===== config.mk =====
export PLATFORM = ihp-sg13g2
export DESIGN_NAME = xrv_lsu
export DESIGN_NICKNAME = d
export VERILOG_FILES = /design/src/rtl/xrv_pkg.sv /design/src/rtl/xrv_lsu_align.sv /design/src/rtl/xrv_lsu.sv
export SDC_FILE = /design/constraint.sdc
export NUM_CORES = 1
export LEC_CHECK = 0
export ABC_AREA = 1
export BUFFER_PORTS_ARGS = -buffer_cell sg13g2_buf_2
export CAP_MARGIN = 20
export CORE_ASPECT_RATIO = 2
export CORE_MARGIN = 17
export CORE_UTILIZATION = 40
export CTS_CLUSTER_DIAMETER = 80
export DETAILED_ROUTE_END_ITERATION = 10
export HOLD_SLACK_MARGIN = 0.08
export SYNTH_ARGS = -nofsm -noshare
export SYNTH_HDL_FRONTEND = slang
export SYNTH_HIERARCHICAL = 1
export SYNTH_SLANG_ARGS = --single-unit

===== constraint.sdc =====
create_clock -name clk -period 1.3 [get_ports clk]
set_clock_uncertainty 0.1 [all_clocks]
set_input_delay 0 -clock clk [delete_from_list [all_inputs] [get_ports clk]]
set_output_delay 0 -clock clk [all_outputs]
set_load 0.005 [all_outputs]

===== src/rtl/xrv_pkg.sv =====
// Shared definitions for the load/store unit: funct3 encodings, FSM states, fault causes.
package xrv_pkg;

    // RV32I load funct3 encodings
    localparam logic [2:0] F3_LB  = 3'd0;
    localparam logic [2:0] F3_LH  = 3'd1;
    localparam logic [2:0] F3_LW  = 3'd2;
    localparam logic [2:0] F3_LBU = 3'd4;
    localparam logic [2:0] F3_LHU = 3'd5;

    // RV32I store funct3 encodings
    localparam logic [2:0] F3_SB  = 3'd0;
    localparam logic [2:0] F3_SH  = 3'd1;
    localparam logic [2:0] F3_SW  = 3'd2;

    typedef enum logic [1:0] {
        ST_IDLE = 2'd0,
        ST_REQ  = 2'd1,
        ST_RESP = 2'd2,
        ST_DONE = 2'd3
    } lsu_state_t;

    // Fault cause codes reported on ls_cause
    localparam logic [1:0] CAUSE_NONE     = 2'b00;
    localparam logic [1:0] CAUSE_MISALIGN = 2'b01;
    localparam logic [1:0] CAUSE_TIMEOUT  = 2'b10;
    localparam logic [1:0] CAUSE_ILLEGAL  = 2'b11;

endpackage


===== src/rtl/xrv_lsu_align.sv =====
// Combinational lane logic: store byte-enables/replication, alignment and funct3
// legality checks for a new request, and load byte/halfword extract and extend.
module xrv_lsu_align
    import xrv_pkg::*;
(
    input  logic        is_store_i,
    input  logic [2:0]  funct3_i,
    input  logic [1:0]  addr_lo_i,
    input  logic [31:0] wdata_i,
    output logic [3:0]  be_o,
    output logic [31:0] wdata_o,
    output logic        misaligned_o,
    output logic        illegal_o,
    input  logic [2:0]  rsp_funct3_i,
    input  logic [1:0]  rsp_addr_lo_i,
    input  logic [31:0] rdata_i,
    output logic [31:0] rdata_o
);

    logic [7:0]  rbyte;
    logic [15:0] rhalf;

    // Request side: lane mask, replicated store data and fault detection
    always_comb begin
        be_o         = 4'b0000;
        wdata_o      = 32'h0;
        misaligned_o = 1'b0;
        illegal_o    = 1'b0;
        if (is_store_i) begin
            case (funct3_i)
                F3_SB: begin
                    be_o    = 4'b0001 << addr_lo_i;
                    wdata_o = {4{wdata_i[7:0]}};
                end
                F3_SH: begin
                    be_o         = addr_lo_i[1] ? 4'b1100 : 4'b0011;
                    wdata_o      = {2{wdata_i[15:0]}};
                    misaligned_o = addr_lo_i[0];
                end
                F3_SW: begin
                    be_o         = 4'b1111;
                    wdata_o      = wdata_i;
                    misaligned_o = |addr_lo_i;
                end
                default: illegal_o = 1'b1;
            endcase
        end else begin
            case (funct3_i)
                F3_LB, F3_LBU: be_o = 4'b0001 << addr_lo_i;
                F3_LH, F3_LHU: begin
                    be_o         = addr_lo_i[1] ? 4'b1100 : 4'b0011;
                    misaligned_o = addr_lo_i[0];
                end
                F3_LW: begin
                    be_o         = 4'b1111;
                    misaligned_o = |addr_lo_i;
                end
                default: illegal_o = 1'b1;
            endcase
        end
    end

    // Response side: pick the addressed lane and sign- or zero-extend it
    always_comb begin
        case (rsp_addr_lo_i)
            2'd0:    rbyte = rdata_i[7:0];
            2'd1:    rbyte = rdata_i[15:8];
            2'd2:    rbyte = rdata_i[23:16];
            default: rbyte = rdata_i[31:24];
        endcase
        rhalf = rsp_addr_lo_i[1] ? rdata_i[31:16] : rdata_i[15:0];
        case (rsp_funct3_i)
            F3_LB:   rdata_o = {{24{rbyte[7]}}, rbyte};
            F3_LBU:  rdata_o = {24'h0, rbyte};
            F3_LH:   rdata_o = {{16{rhalf[15]}}, rhalf};
            F3_LHU:  rdata_o = {16'h0, rhalf};
            default: rdata_o = rdata_i;
        endcase
    end

endmodule


===== src/rtl/xrv_lsu.sv =====
// Load/store unit: accepts one access from EX, runs it on the data bus with a
// bounded timeout and reports completion with a single ls_done pulse.
module xrv_lsu
    import xrv_pkg::*;
#(
    parameter int BUS_TIMEOUT = 255
) (
    input  logic        clk,
    input  logic        rst,
    input  logic        is_ls,
    input  logic        flush,
    input  logic        ls_is_store,
    input  logic [2:0]  ls_funct3,
    input  logic [31:0] ls_addr,
    input  logic [31:0] ls_wdata,
    input  logic [4:0]  ls_rd,
    output logic        ls_done,
    output logic        ls_err,
    output logic [1:0]  ls_cause,
    output logic        wb_en,
    output logic [4:0]  wb_rd,
    output logic [31:0] wb_data,
    output logic        dmem_req,
    output logic        dmem_we,
    output logic [31:0] dmem_addr,
    output logic [3:0]  dmem_be,
    output logic [31:0] dmem_wdata,
    input  logic        dmem_gnt,
    input  logic        dmem_rvalid,
    input  logic [31:0] dmem_rdata
);

    localparam int            CW      = (BUS_TIMEOUT < 2) ? 1 : $clog2(BUS_TIMEOUT);
    localparam logic [CW-1:0] TO_LAST = CW'(BUS_TIMEOUT - 1);

    lsu_state_t    state_q, state_d;
    logic [CW-1:0] cnt_q, cnt_d;
    logic          is_store_q, is_store_d;
    logic          kill_q, kill_d;
    logic [2:0]    funct3_q, funct3_d;
    logic [1:0]    addr_lo_q, addr_lo_d;

    logic          ls_done_q, ls_done_d;
    logic          ls_err_q, ls_err_d;
    logic [1:0]    ls_cause_q, ls_cause_d;
    logic          wb_en_q, wb_en_d;
    logic [4:0]    wb_rd_q, wb_rd_d;
    logic [31:0]   wb_data_q, wb_data_d;
    logic          dmem_req_q, dmem_req_d;
    logic          dmem_we_q, dmem_we_d;
    logic [31:0]   dmem_addr_q, dmem_addr_d;
    logic [3:0]    dmem_be_q, dmem_be_d;
    logic [31:0]   dmem_wdata_q, dmem_wdata_d;

    logic [3:0]    al_be;
    logic [31:0]   al_wdata;
    logic          al_misaligned;
    logic          al_illegal;
    logic [31:0]   al_rdata;
    logic          to_hit;

    xrv_lsu_align u_align (
        .is_store_i    (ls_is_store),
        .funct3_i      (ls_funct3),
        .addr_lo_i     (ls_addr[1:0]),
        .wdata_i       (ls_wdata),
        .be_o          (al_be),
        .wdata_o       (al_wdata),
        .misaligned_o  (al_misaligned),
        .illegal_o     (al_illegal),
        .rsp_funct3_i  (funct3_q),
        .rsp_addr_lo_i (addr_lo_q),
        .rdata_i       (dmem_rdata),
        .rdata_o       (al_rdata)
    );

    assign to_hit = (cnt_q == TO_LAST);

    // Next-state and registered-output logic; completion fields default to a single-cycle pulse
    always_comb begin
        state_d      = state_q;
        cnt_d        = '0;
        is_store_d   = is_store_q;
        kill_d       = kill_q;
        funct3_d     = funct3_q;
        addr_lo_d    = addr_lo_q;
        ls_done_d    = 1'b0;
        ls_err_d     = 1'b0;
        ls_cause_d   = CAUSE_NONE;
        wb_en_d      = 1'b0;
        wb_rd_d      = wb_rd_q;
        wb_data_d    = wb_data_q;
        dmem_req_d   = dmem_req_q;
        dmem_we_d    = dmem_we_q;
        dmem_addr_d  = dmem_addr_q;
        dmem_be_d    = dmem_be_q;
        dmem_wdata_d = dmem_wdata_q;
        case (state_q)
            ST_IDLE: begin
                if (is_ls && !flush) begin
                    is_store_d = ls_is_store;
                    funct3_d   = ls_funct3;
                    addr_lo_d  = ls_addr[1:0];
                    wb_rd_d    = ls_rd;
                    kill_d     = 1'b0;
                    if (al_misaligned) begin
                        state_d    = ST_DONE;
                        ls_done_d  = 1'b1;
                        ls_err_d   = 1'b1;
                        ls_cause_d = CAUSE_MISALIGN;
                    end else if (al_illegal) begin
                        state_d    = ST_DONE;
                        ls_done_d  = 1'b1;
                        ls_err_d   = 1'b1;
                        ls_cause_d = CAUSE_ILLEGAL;
                    end else begin
                        state_d      = ST_REQ;
                        dmem_req_d   = 1'b1;
                        dmem_we_d    = ls_is_store;
                        dmem_addr_d  = {ls_addr[31:2], 2'b00};
                        dmem_be_d    = al_be;
                        dmem_wdata_d = al_wdata;
                    end
                end
            end
            ST_REQ: begin
                cnt_d  = cnt_q + CW'(1);
                kill_d = kill_q | flush;
                if (dmem_gnt) begin
                    dmem_req_d = 1'b0;
                    if (is_store_q) begin
                        state_d   = ST_DONE;
                        ls_done_d = 1'b1;
                    end else begin
                        state_d = ST_RESP;
                    end
                end else if (to_hit) begin
                    dmem_req_d = 1'b0;
                    state_d    = ST_DONE;
                    ls_done_d  = 1'b1;
                    ls_err_d   = 1'b1;
                    ls_cause_d = CAUSE_TIMEOUT;
                end
            end
            ST_RESP: begin
                cnt_d  = cnt_q + CW'(1);
                kill_d = kill_q | flush;
                if (dmem_rvalid) begin
                    state_d   = ST_DONE;
                    ls_done_d = 1'b1;
                    wb_en_d   = !(kill_q || flush);
                    wb_data_d = al_rdata;
                end else if (to_hit) begin
                    state_d    = ST_DONE;
                    ls_done_d  = 1'b1;
                    ls_err_d   = 1'b1;
                    ls_cause_d = CAUSE_TIMEOUT;
                end
            end
            default: state_d = ST_IDLE;
        endcase
    end

    // State, counter and output registers; reset clears every output and aborts the access
    always_ff @(posedge clk) begin
        if (rst) begin
            state_q      <= ST_IDLE;
            cnt_q        <= '0;
            kill_q       <= 1'b0;
            ls_done_q    <= 1'b0;
            ls_err_q     <= 1'b0;
            ls_cause_q   <= CAUSE_NONE;
            wb_en_q      <= 1'b0;
            wb_rd_q      <= 5'd0;
            wb_data_q    <= 32'h0;
            dmem_req_q   <= 1'b0;
            dmem_we_q    <= 1'b0;
            dmem_addr_q  <= 32'h0;
            dmem_be_q    <= 4'h0;
            dmem_wdata_q <= 32'h0;
        end else begin
            state_q      <= state_d;
            cnt_q        <= cnt_d;
            kill_q       <= kill_d;
            ls_done_q    <= ls_done_d;
            ls_err_q     <= ls_err_d;
            ls_cause_q   <= ls_cause_d;
            wb_en_q      <= wb_en_d;
            wb_rd_q      <= wb_rd_d;
            wb_data_q    <= wb_data_d;
            dmem_req_q   <= dmem_req_d;
            dmem_we_q    <= dmem_we_d;
            dmem_addr_q  <= dmem_addr_d;
            dmem_be_q    <= dmem_be_d;
            dmem_wdata_q <= dmem_wdata_d;
        end
    end

    // Request fields only matter while an access is in flight
    always_ff @(posedge clk) begin
        is_store_q <= is_store_d;
        funct3_q   <= funct3_d;
        addr_lo_q  <= addr_lo_d;
    end

    assign ls_done    = ls_done_q;
    assign ls_err     = ls_err_q;
    assign ls_cause   = ls_cause_q;
    assign wb_en      = wb_en_q;
    assign wb_rd      = wb_rd_q;
    assign wb_data    = wb_data_q;
    assign dmem_req   = dmem_req_q;
    assign dmem_we    = dmem_we_q;
    assign dmem_addr  = dmem_addr_q;
    assign dmem_be    = dmem_be_q;
    assign dmem_wdata = dmem_wdata_q;

endmodule


==> impl_metrics.csv, run 1 <==
group,metric,value,unit
placed_design,dp_hpwl,25.8,mm
clocking,cts_buffers,49,
worst_setup_path,end_kind,"flop",
global_routing,grt_max_degree,17,
cells_and_area,nets,1556,
yosys,yosysWarnings,4,
die,row_count,65,
cells_and_area,n_fill_cell,1533,
yosys,ys_types,27,
hold_path,min-delay-start,"ls_funct3[2]",
outcome,status,"complete, but fails checks",
clocking,clk_pin_slew_worst_paths,0.02,ns
detailed_routing,ant_nets,0,
sta,post-route-period-util,0.952,
power,p_leak,854,nW
worst_setup_path,path_max_fanout,8,
cells_and_area,diodes,0,
sta,hold_viol_final,2,
sta,tightest_slew,0.293,ns
detailed_routing,drt_iter0_markers,408,
sta,rsz0062_at_grt,"yes",
worst_setup_path,required,1.44,ns
yosys,netlist.area_leader.share,0.498,
worst_setup_path,crit_type,"reg -> reg",
yosys,syn_area_per_cell,14.6,sq um
placed_design,gp_congestion,0.579,
die,ios,223,
cells_and_area,synthToLayoutAreaGrowth,56.6,%
sta,slew-limit-headroom,0.883,
yosys,netlist_area,12500,sq um
die,core,30500,sq um
detailed_routing,drc,0,
clocking,cts_buffer_depth,3,
die,die-area,45100,sq um
die,start_util,0.409,
global_routing,first_global_vias,7542,
worst_setup_path,cp-startpoint,"state_q[1]$_SDFFE_PP0P_",
yosys,netlist_top_cells_area,"dfrbpq_1 (50%), a21oi_1 (11%), o21ai_1 (8.5%), nand2_1 (6.7%), inv_1 (6.1%)",
global_routing,grt_antenna_before_repair,0,
yosys,ys_seq_area_frac,0.498,
placed_design,place_area,15500,sq um
sta,fmax,808,MHz
yosys,syn_inst,853,
sta,final_max_slew_viol_count,0,
yosys,ys_ff_latch,127,
yosys,synth.most_common_cell,"a21oi_1",
detailed_routing,wl,35.8,mm
die,tap_cells,0,
sta,setup_viol,0,
clocking,clock_latency,0.36,ns
global_routing,gr-total-overflow,0,
clocking,h-tree-depth,5,
cells_and_area,drive_gt1_frac,0.246,
die,chipWidth,159,microns
detailed_routing,drt_pass1_iterations,5,
global_routing,track_usage,0.102,
detailed_routing,avgRoutedWirePerCell,24.8,microns
global_routing,grt_pass1_wl,52.2,mm
yosys,synth_largest_area_cell,"dfrbpq_1",
sta,whs,-0.219,ns
worst_setup_path,r2r-start,"state_q[1]$_SDFFE_PP0P_",
clocking,cts_root_buffer,"buf_8",
yosys,ys.flop_type,"dfrbpq_1",
clocking,cts_tree,"built",
sta,fin_crit,1.24,ns
yosys,netlist_top_cells_count,"a21oi_1 (151), inv_1 (141), dfrbpq_1 (127)",
clocking,cts_sinks,127,
power,power.density,662,nW/um^2
worst_setup_path,arrival,1.38,ns
detailed_routing,vias,7603,
placed_design,numPortBuffers,220,
worst_setup_path,rrSetupSlack,0.06,ns
run,cap_viol_max_count,0,
hold_path,hold_class,"in -> reg",
cells_and_area,final_area,19600,sq um
sta,drv_fanout,1,
worst_setup_path,cp-start-kind,"flop",
power,irDropWorstVdd,26.6,mV
outcome,violations,"negative hold slack, max-fanout violations",
die,die_h,284,microns
detailed_routing,via_per_inst,5.27,
==> cell families (layout without fill, tap and decap cells) <==
family,after synthesis,in the layout,synth area share
AO/OA/AOI/OAI,279,279,0.207
other,2,129,0.00116
buffers and inverters,198,662,0.128
multiplexers,5,5,0.00727
AND/OR/NAND/NOR,242,242,0.158
flip-flops,127,127,0.498
==> layout make-up <==
type / instances / area (sq um) / area share
Sequential cell: 127 / 6230 / 0.318
Timing Repair Buffer: 464 / 5390 / 0.276
Multi-Input combinational cell: 526 / 4660 / 0.238
Clock buffer: 49 / 1500 / 0.0769
Tie cell: 129 / 936 / 0.0479
Inverter: 148 / 829 / 0.0424
Clock inverter: 1 / 5.44 / 0.000278
==> through the flow <==
stage | worst slack, ns | total power (W) | util | cells | TNS, ns
CTS | 0.0130 | 0.0129 | 0.634 | 1437 | 0
detailed placement | -0.0265 | 0.00750 | 0.507 | 1242 | -0.0341
floorplan | 0.278 | 0.00685 | - | 980 | 0
global placement | 0.0248 | 0.00748 | 0.507 | 1242 | 0
global route | -0.00314 | 0.0134 | 0.640 | 1444 | -0.00523
finish | 0.0623 | 0.0129 | 0.640 | 1444 | 0
==> state kept, by name, indices dropped and copies added (netlist names), 3 cells and up <==
register and flops:
wb_rd 5, funct3_q 3, dmem_wdata 32, wb_data 32
dmem_be 4, dmem_addr 30, cnt_q 8
==> layout by cell type (no fill, tap or decap), drive strengths merged <==
cell	instances
dlygate4sd3	149
nor3	12
dfrbpq	127
mux2	5
nor2b	2
buf	363
and2	2
nand3b	1
tielo	2
a22oi	2
nand2	122
o21ai	117
inv	149
a21oi	160
nand2b	1
tiehi	127
dlygate4sd2	1
nand4	2
nor2	60
nand3	40
==> worst max-delay path, cell delays in order (launching register included) <==
cell,delay [ns]
dfrbpq_1,0.22
nor2_2,0.06
nand2_2,0.05
buf_2,0.13
mux2_1,0.18
dlygate4sd3_1,0.38
==> worst paths after layout <==
check                                 to  depth (start not counted)
hold / removal     funct3_q[2]$_DFFE_PP_                          2
setup / recovery  addr_lo_q[1]$_DFFE_PP_                          5
setup reg to reg  addr_lo_q[1]$_DFFE_PP_                          5
hold reg to reg    wb_rd[0]$_SDFFE_PP0P_                          2
==> layer usage <==
metal / up-vias / GRT usage / routed length (microns)
Metal3: 252 / 0.147 / 14600
Metal2: 3438 / 0.273 / 19500
Metal4: 2 / 0.00561 / 1740
Metal1: 3911 / - / -
Metal5: - / 0 / 1
==> what timing repair did <==
action | in CTS | in global routing
endpoints found under the hold margin | 127 | 10
resized for setup | 0 | 26
hold buffers | 145 | 5
setup endpoints to repair | 0 | 70
setup buffers | 0 | 5
==> report_power, final <==
part	internal (W)	total, W	switching [W]
clock network	0.00364	0.00511	0.00147
logic	0.000927	0.00198	0.00105
registers	0.00570	0.00585	0.000150
total	0.0103	0.0129	0.00267
(Power assumes the default switching activity.)
==> inputs of run 2 (changes only) <==
Settings changed: MAX_ROUTING_LAYER set to Metal4.
==> run 2 against run 1 <==
Net effect:
- global-route usage increased by 4.0 points
- first-iteration DRC count decreased by 2.5%
- the flow still finishes with violations (negative hold slack, max-fanout violations)
- flip-flop and latch count unchanged
- utilization about the same
- die area unchanged
- count of clock-buffer cells in the layout unchanged
==> impl_metrics.csv, run 2 (synthesized netlist as in run 1, its figures left out) <==
group,metric,value,unit
detailed_routing,wl_metal3,14.6,mm
placed_design,gp_congestion,0.727,
power,p_leak,854,nW
detailed_routing,drt_iter0_markers,398,
global_routing,grt_max_degree,17,
worst_setup_path,critical_path.top_delay_family,"buffers and inverters",
power,clock_power_share,0.395,
sta,final_max_slew_viol_count,0,
cells_and_area,synthToLayoutAreaGrowth,56.7,%
cells_and_area,diodes,0,
sta,tightest_slew,0.300,ns
clocking,clk_pin_slew_worst_paths,0.02,ns
cells_and_area,drive_gt1_frac,0.246,
die,core,30500,sq um
sta,layout_setup_ws,0.0615,ns
clocking,cts_root_buffer,"buf_8",
detailed_routing,avgRoutedWirePerCell,24.8,microns
sta,hold_viol_final,2,
cells_and_area,layout_common_cells,"buf_2 (242), a21oi_1 (151), dlygate4sd3_1 (149)",
detailed_routing,via_per_inst,5.25,
worst_setup_path,critPathBufInv,2,
detailed_routing,highest_layer,"Metal4",
sta,finalSetupTns,0,ns
clocking,cts_buffers,49,
worst_setup_path,required,1.44,ns
clocking,h-tree-depth,5,
outcome,violations,"negative hold slack, max-fanout violations",
die,start_util,0.409,
sta,whs,-0.221,ns
die,ios,223,
hold_path,hold_class,"in -> reg",
clocking,cts_buffer_depth,3,
die,die-area,45100,sq um
die,chipWidth,159,microns
placed_design,place_ws,-0.0265,ns
global_routing,grt_pass1_wl,52.5,mm
sta,drv_fanout,1,
placed_design,dp_hpwl,25.8,mm
clocking,clock_latency,0.37,ns
power,p_int,0.0103,W
clocking,cts_tree,"built",
detailed_routing,drt-metal2-wl,19.5,mm
die,die_h,284,microns
worst_setup_path,cp_slowest_cell,"dlygate4sd3_1",
detailed_routing,vias,7588,
cells_and_area,final_util,0.641,
global_routing,gr-total-overflow,0,
detailed_routing,wl,35.8,mm
worst_setup_path,crit_type,"reg -> reg",
sta,rsz0062_at_grt,"yes",
run,cap_viol_max_count,0,
worst_setup_path,crit_chain,"nor2_2 -> nand2_2 -> buf_2 -> mux2_1 -> dlygate4sd3_1",
detailed_routing,drt_pass1_iterations,4,
power,pwr-share-comb,0.153,
worst_setup_path,arrival,1.38,ns
power,irDropWorstVdd,26.4,mV
detailed_routing,ant_nets,0,
power,power.density,662,nW/um^2
detailed_routing,drc,0,
power,sw_frac_of_total,0.207,
die,tap_cells,0,
global_routing,track_usage,0.143,
placed_design,numPortBuffers,220,
worst_setup_path,path_max_fanout,8,
clocking,cts_sinks,127,
sta,fmax,807,MHz
sta,slew-limit-headroom,0.880,
worst_setup_path,slowest_delay,0.38,ns
power,seq_power_share,0.452,
worst_setup_path,end_kind,"flop",
worst_setup_path,cp-start-kind,"flop",
sta,post-route-period-util,0.953,
cells_and_area,nets,1557,
global_routing,first_global_vias,7620,
die,row_count,65,
global_routing,grt_antenna_before_repair,0,
power,switchingPower,0.00268,W
outcome,status,"complete, but fails checks",
sta,setup_viol,0,
detailed_routing,metal4_length,1.77,mm
sta,fin_crit,1.24,ns
cells_and_area,final_common_cell,"buf_2",
run 2: cell count changes in the layout (fill, tap and decap cells not counted), sizes merged:
cell	before	now
buf	363	364
run 2: area by class of cell:
type / count / area (sq um)
inverter: 148 / 829
tie: 129 / 936
multi-input combinational: 526 / 4660
clock inverter: 1 / 5.44
clock buffer: 49 / 1500
timing repair buffer: 465 / 5410
fill: 1529 / 11000
sequential: 127 / 6230
run 2: worst paths after layout:
path                            from                     end  slack [ns]  cells past startpoint
max          state_q[1]$_SDFFE_PP0P_  addr_lo_q[1]$_DFFE_PP_        0.06                      5
min                     ls_funct3[2]   funct3_q[2]$_DFFE_PP_       -0.22                      2
max reg2reg  state_q[1]$_SDFFE_PP0P_  addr_lo_q[1]$_DFFE_PP_        0.06                      5
min reg2reg    wb_rd[0]$_SDFFE_PP0P_   wb_rd[0]$_SDFFE_PP0P_        0.18                      2
run 2: worst reg2reg max path, delay by kind of cell (launching register included):
family	cells	stage delay, ns
muxes	1	0.18
DFF	1	0.22
and+or+nand+nor	2	0.11
buffers and inverters	2	0.51
run 2: layer usage:
layer | up-vias | track usage
Metal1 | 3914 | -
Metal2 | 3420 | 0.273
Metal5 | - | -
Metal3 | 254 | 0.148
Metal4 | 0 | 0.00561
run 2: what timing repair did:
item                                    CTS  global route
setup buffers                             0             6
hold endpoints to repair                127            11
resized for setup                         0            27
endpoints found under the setup margin    0            70
hold buffers                            145             5
run 2: stage by stage:
stage	hold WS, ns	total power (W)	instances	area [sq um]
final	-0.221	0.0129	1445	19600
after floorplan	-0.0473	0.00685	980	13400
after CTS	-0.239	0.0129	1437	19400
after global placement	0.0628	0.00748	1242	15500
after detailed placement	0.0671	0.00750	1242	15500
after global routing	-0.227	0.0134	1445	19600
run 2: power by group through the flow:
stage	sequential [W]	clock, W	combinational (W)
2_1_floorplan	0.00585	0	0.00100
3_3_place_gp	0.00588	0	0.00160
3_5_place_dp	0.00589	0	0.00161
4_1_cts	0.00585	0.00516	0.00190
5_1_grt	0.00587	0.00537	0.00219
6_report	0.00585	0.00512	0.00198
==> inputs of run 3 (changes only) <==
Settings changed: SETUP_SLACK_MARGIN set to 0.1.
==> run 3 against run 2 <==
Net effect:
- the run ends with max-fanout violations unresolved
- total power up 1.0%
- final cell count up 2.3%
- maximum frequency down 1.0%
- setup slack worse by 0.013 ns
- non-clock buffer count up 33
- sequential power about the same
- cell area up 2.4%
- global-route usage up 0.21 points
- via count up 4.0%
- highest routed layer unchanged
==> impl_metrics.csv, run 3 (synthesized netlist as in run 1, its figures left out) <==
group,metric,value,unit
outcome,status,"complete, but fails checks",
outcome,violations,"max-fanout violations",
worst_setup_path,slowest_delay,0.19,ns
global_routing,track_usage,0.145,
cells_and_area,nets,1590,
die,chipWidth,159,microns
sta,rsz0062_at_grt,"yes",
detailed_routing,drc,0,
clocking,h-tree-depth,5,
clocking,cts_buffer_depth,3,
sta,setup_viol,0,
worst_setup_path,end_kind,"flop",
placed_design,numPortBuffers,220,
worst_setup_path,required,1.41,ns
power,p_int,0.0103,W
power,sw_frac_of_total,0.209,
power,clock_power_share,0.391,
sta,slew-limit-headroom,0.903,
detailed_routing,drt_iter0_markers,502,
sta,post-route-period-util,0.963,
global_routing,first_global_vias,7713,
clocking,cts_tree,"built",
sta,tightest_slew,0.243,ns
die,tap_cells,0,
worst_setup_path,critPathBufInv,2,
clocking,cts_root_buffer,"buf_8",
global_routing,grt_antenna_before_repair,0,
global_routing,grt_pass1_wl,53.3,mm
cells_and_area,final_area,20000,sq um
cells_and_area,synthToLayoutAreaGrowth,60.4,%
cells_and_area,layout_common_cells,"buf_2 (245), dlygate4sd3_1 (160), a21oi_1 (150)",
sta,drv_fanout,1,
power,seq_power_share,0.448,
sta,hold_viol_final,0,
worst_setup_path,crit_type,"reg -> reg",
hold_path,hold_class,"in -> reg",
placed_design,place_area,15500,sq um
worst_setup_path,arrival,1.37,ns
power,irDropWorstVdd,16.9,mV
sta,fmax,799,MHz
cells_and_area,final_common_cell,"buf_2",
cells_and_area,diodes,0,
die,ios,223,
detailed_routing,drt_pass1_iterations,5,
worst_setup_path,crit_chain,"nor2_2 -> nand2_2 -> nor2_2 -> buf_8 -> buf_2 -> o21ai_1 -> a21oi_1",
power,switchingPower,0.00274,W
die,die-area,45100,sq um
clocking,clock_latency,0.37,ns
detailed_routing,vias,7891,
power,pwr-share-comb,0.161,
global_routing,gr-total-overflow,0,
power,power.density,653,nW/um^2
detailed_routing,wl,37.4,mm
sta,fin_crit,1.25,ns
worst_setup_path,cp-start-kind,"flop",
worst_setup_path,cp_common_cell,"nor2_2",
power,finalPower,0.0131,W
placed_design,dp_hpwl,25.8,mm
sta,final_max_slew_viol_count,0,
cells_and_area,drive_gt1_frac,0.254,
detailed_routing,avgRoutedWirePerCell,25.3,microns
power,p_leak,835,nW
cells_and_area,n_fill_cell,1501,
worst_setup_path,cp_slowest_cell,"dfrbpq_2",
die,core,30500,sq um
placed_design,place_ws,-0.0265,ns
clocking,cts_buffers,49,
placed_design,gp_congestion,0.727,
die,die_h,284,microns
run,cap_viol_max_count,0,
worst_setup_path,path_max_fanout,8,
detailed_routing,via_per_inst,5.34,
global_routing,grt_max_degree,17,
die,row_count,65,
detailed_routing,ant_nets,0,
clocking,cts_sinks,127,
die,start_util,0.409,
worst_setup_path,critical_path.top_delay_family,"simple AND/OR/NAND/NOR gates",
sta,layout_setup_ws,0.0486,ns
clocking,clk_pin_slew_worst_paths,0.03,ns
## run 3: cell types whose count changed in the layout (fill, tap and decap cells not counted), sizes merged
| cell | change |
|---|---|
| buf | +22 |
| dlygate4sd3 | +11 |
## run 3: final timing paths
check | startpoint | to | slack (ns) | depth (start not counted)
worst max-delay path | state_q[1]$_SDFFE_PP0P_ | dmem_addr[27]$_SDFFE_PP0P_ | 0.05 | 7
worst min-delay path | ls_addr[12] | dmem_addr[12]$_SDFFE_PP0P_ | 0.11 | 4
worst max register to register | state_q[1]$_SDFFE_PP0P_ | dmem_addr[27]$_SDFFE_PP0P_ | 0.05 | 7
worst min register to register | wb_rd[0]$_SDFFE_PP0P_ | wb_rd[0]$_SDFFE_PP0P_ | 0.18 | 2
## run 3: area by class of cell
type / instances / area (sq um) / share of cell area
Multi-Input combinational cell: 526 / 4710 / 0.235
Clock inverter: 1 / 5.44 / 0.000272
Inverter: 148 / 833 / 0.0416
Clock buffer: 49 / 1500 / 0.0751
Timing Repair Buffer: 498 / 5810 / 0.290
Tie cell: 129 / 936 / 0.0467
Sequential cell: 127 / 6230 / 0.311
## run 3: timing repair
action | 4_1_cts | 5_1_grt
pin swaps | 0 | 13
hold buffers | 161 | 1
setup buffers | 0 | 25
gates resized for setup | 8 | 41
setup endpoints to repair | 15 | 81
endpoints found under the hold margin | 127 | 4
## run 3: stage by stage
stage / std cells / util / setup TNS, ns / hold slack, ns
after detailed placement: 1242 / 0.507 / -0.0341 / 0.0671
after global placement: 1242 / 0.507 / 0 / 0.0628
after CTS: 1453 / 0.643 / 0 / 0.0811
after global routing: 1478 / 0.656 / -0.0427 / 0.0889
after floorplan: 980 / - / 0 / -0.0473
final: 1478 / 0.656 / 0 / 0.107
## run 3: per-layer routing
metal / global-route usage / wire length [microns]
Metal2: 0.277 / 19900
Metal3: 0.149 / 15000
Metal4: 0.00731 / 2440
Metal5: - / 0
## run 3: power by group through the flow
| stage | logic (W) | clock network, W | registers [W] |
|---|---|---|---|
| final | 0.00210 | 0.00512 | 0.00586 |
| after global routing | 0.00231 | 0.00538 | 0.00588 |
| after CTS | 0.00193 | 0.00516 | 0.00585 |
| after detailed placement | 0.00161 | 0 | 0.00589 |
| after global placement | 0.00160 | 0 | 0.00588 |
| after floorplan | 0.00100 | 0 | 0.00585 |
## run 3: worst reg2reg max path: cells and delay by family, from the launching register on
kind	cells	stage delay (ns)
and+or+nand+nor	3	0.29
buffers and inverters	2	0.27
AOI/OAI and AO/OA	2	0.25
DFF	1	0.19
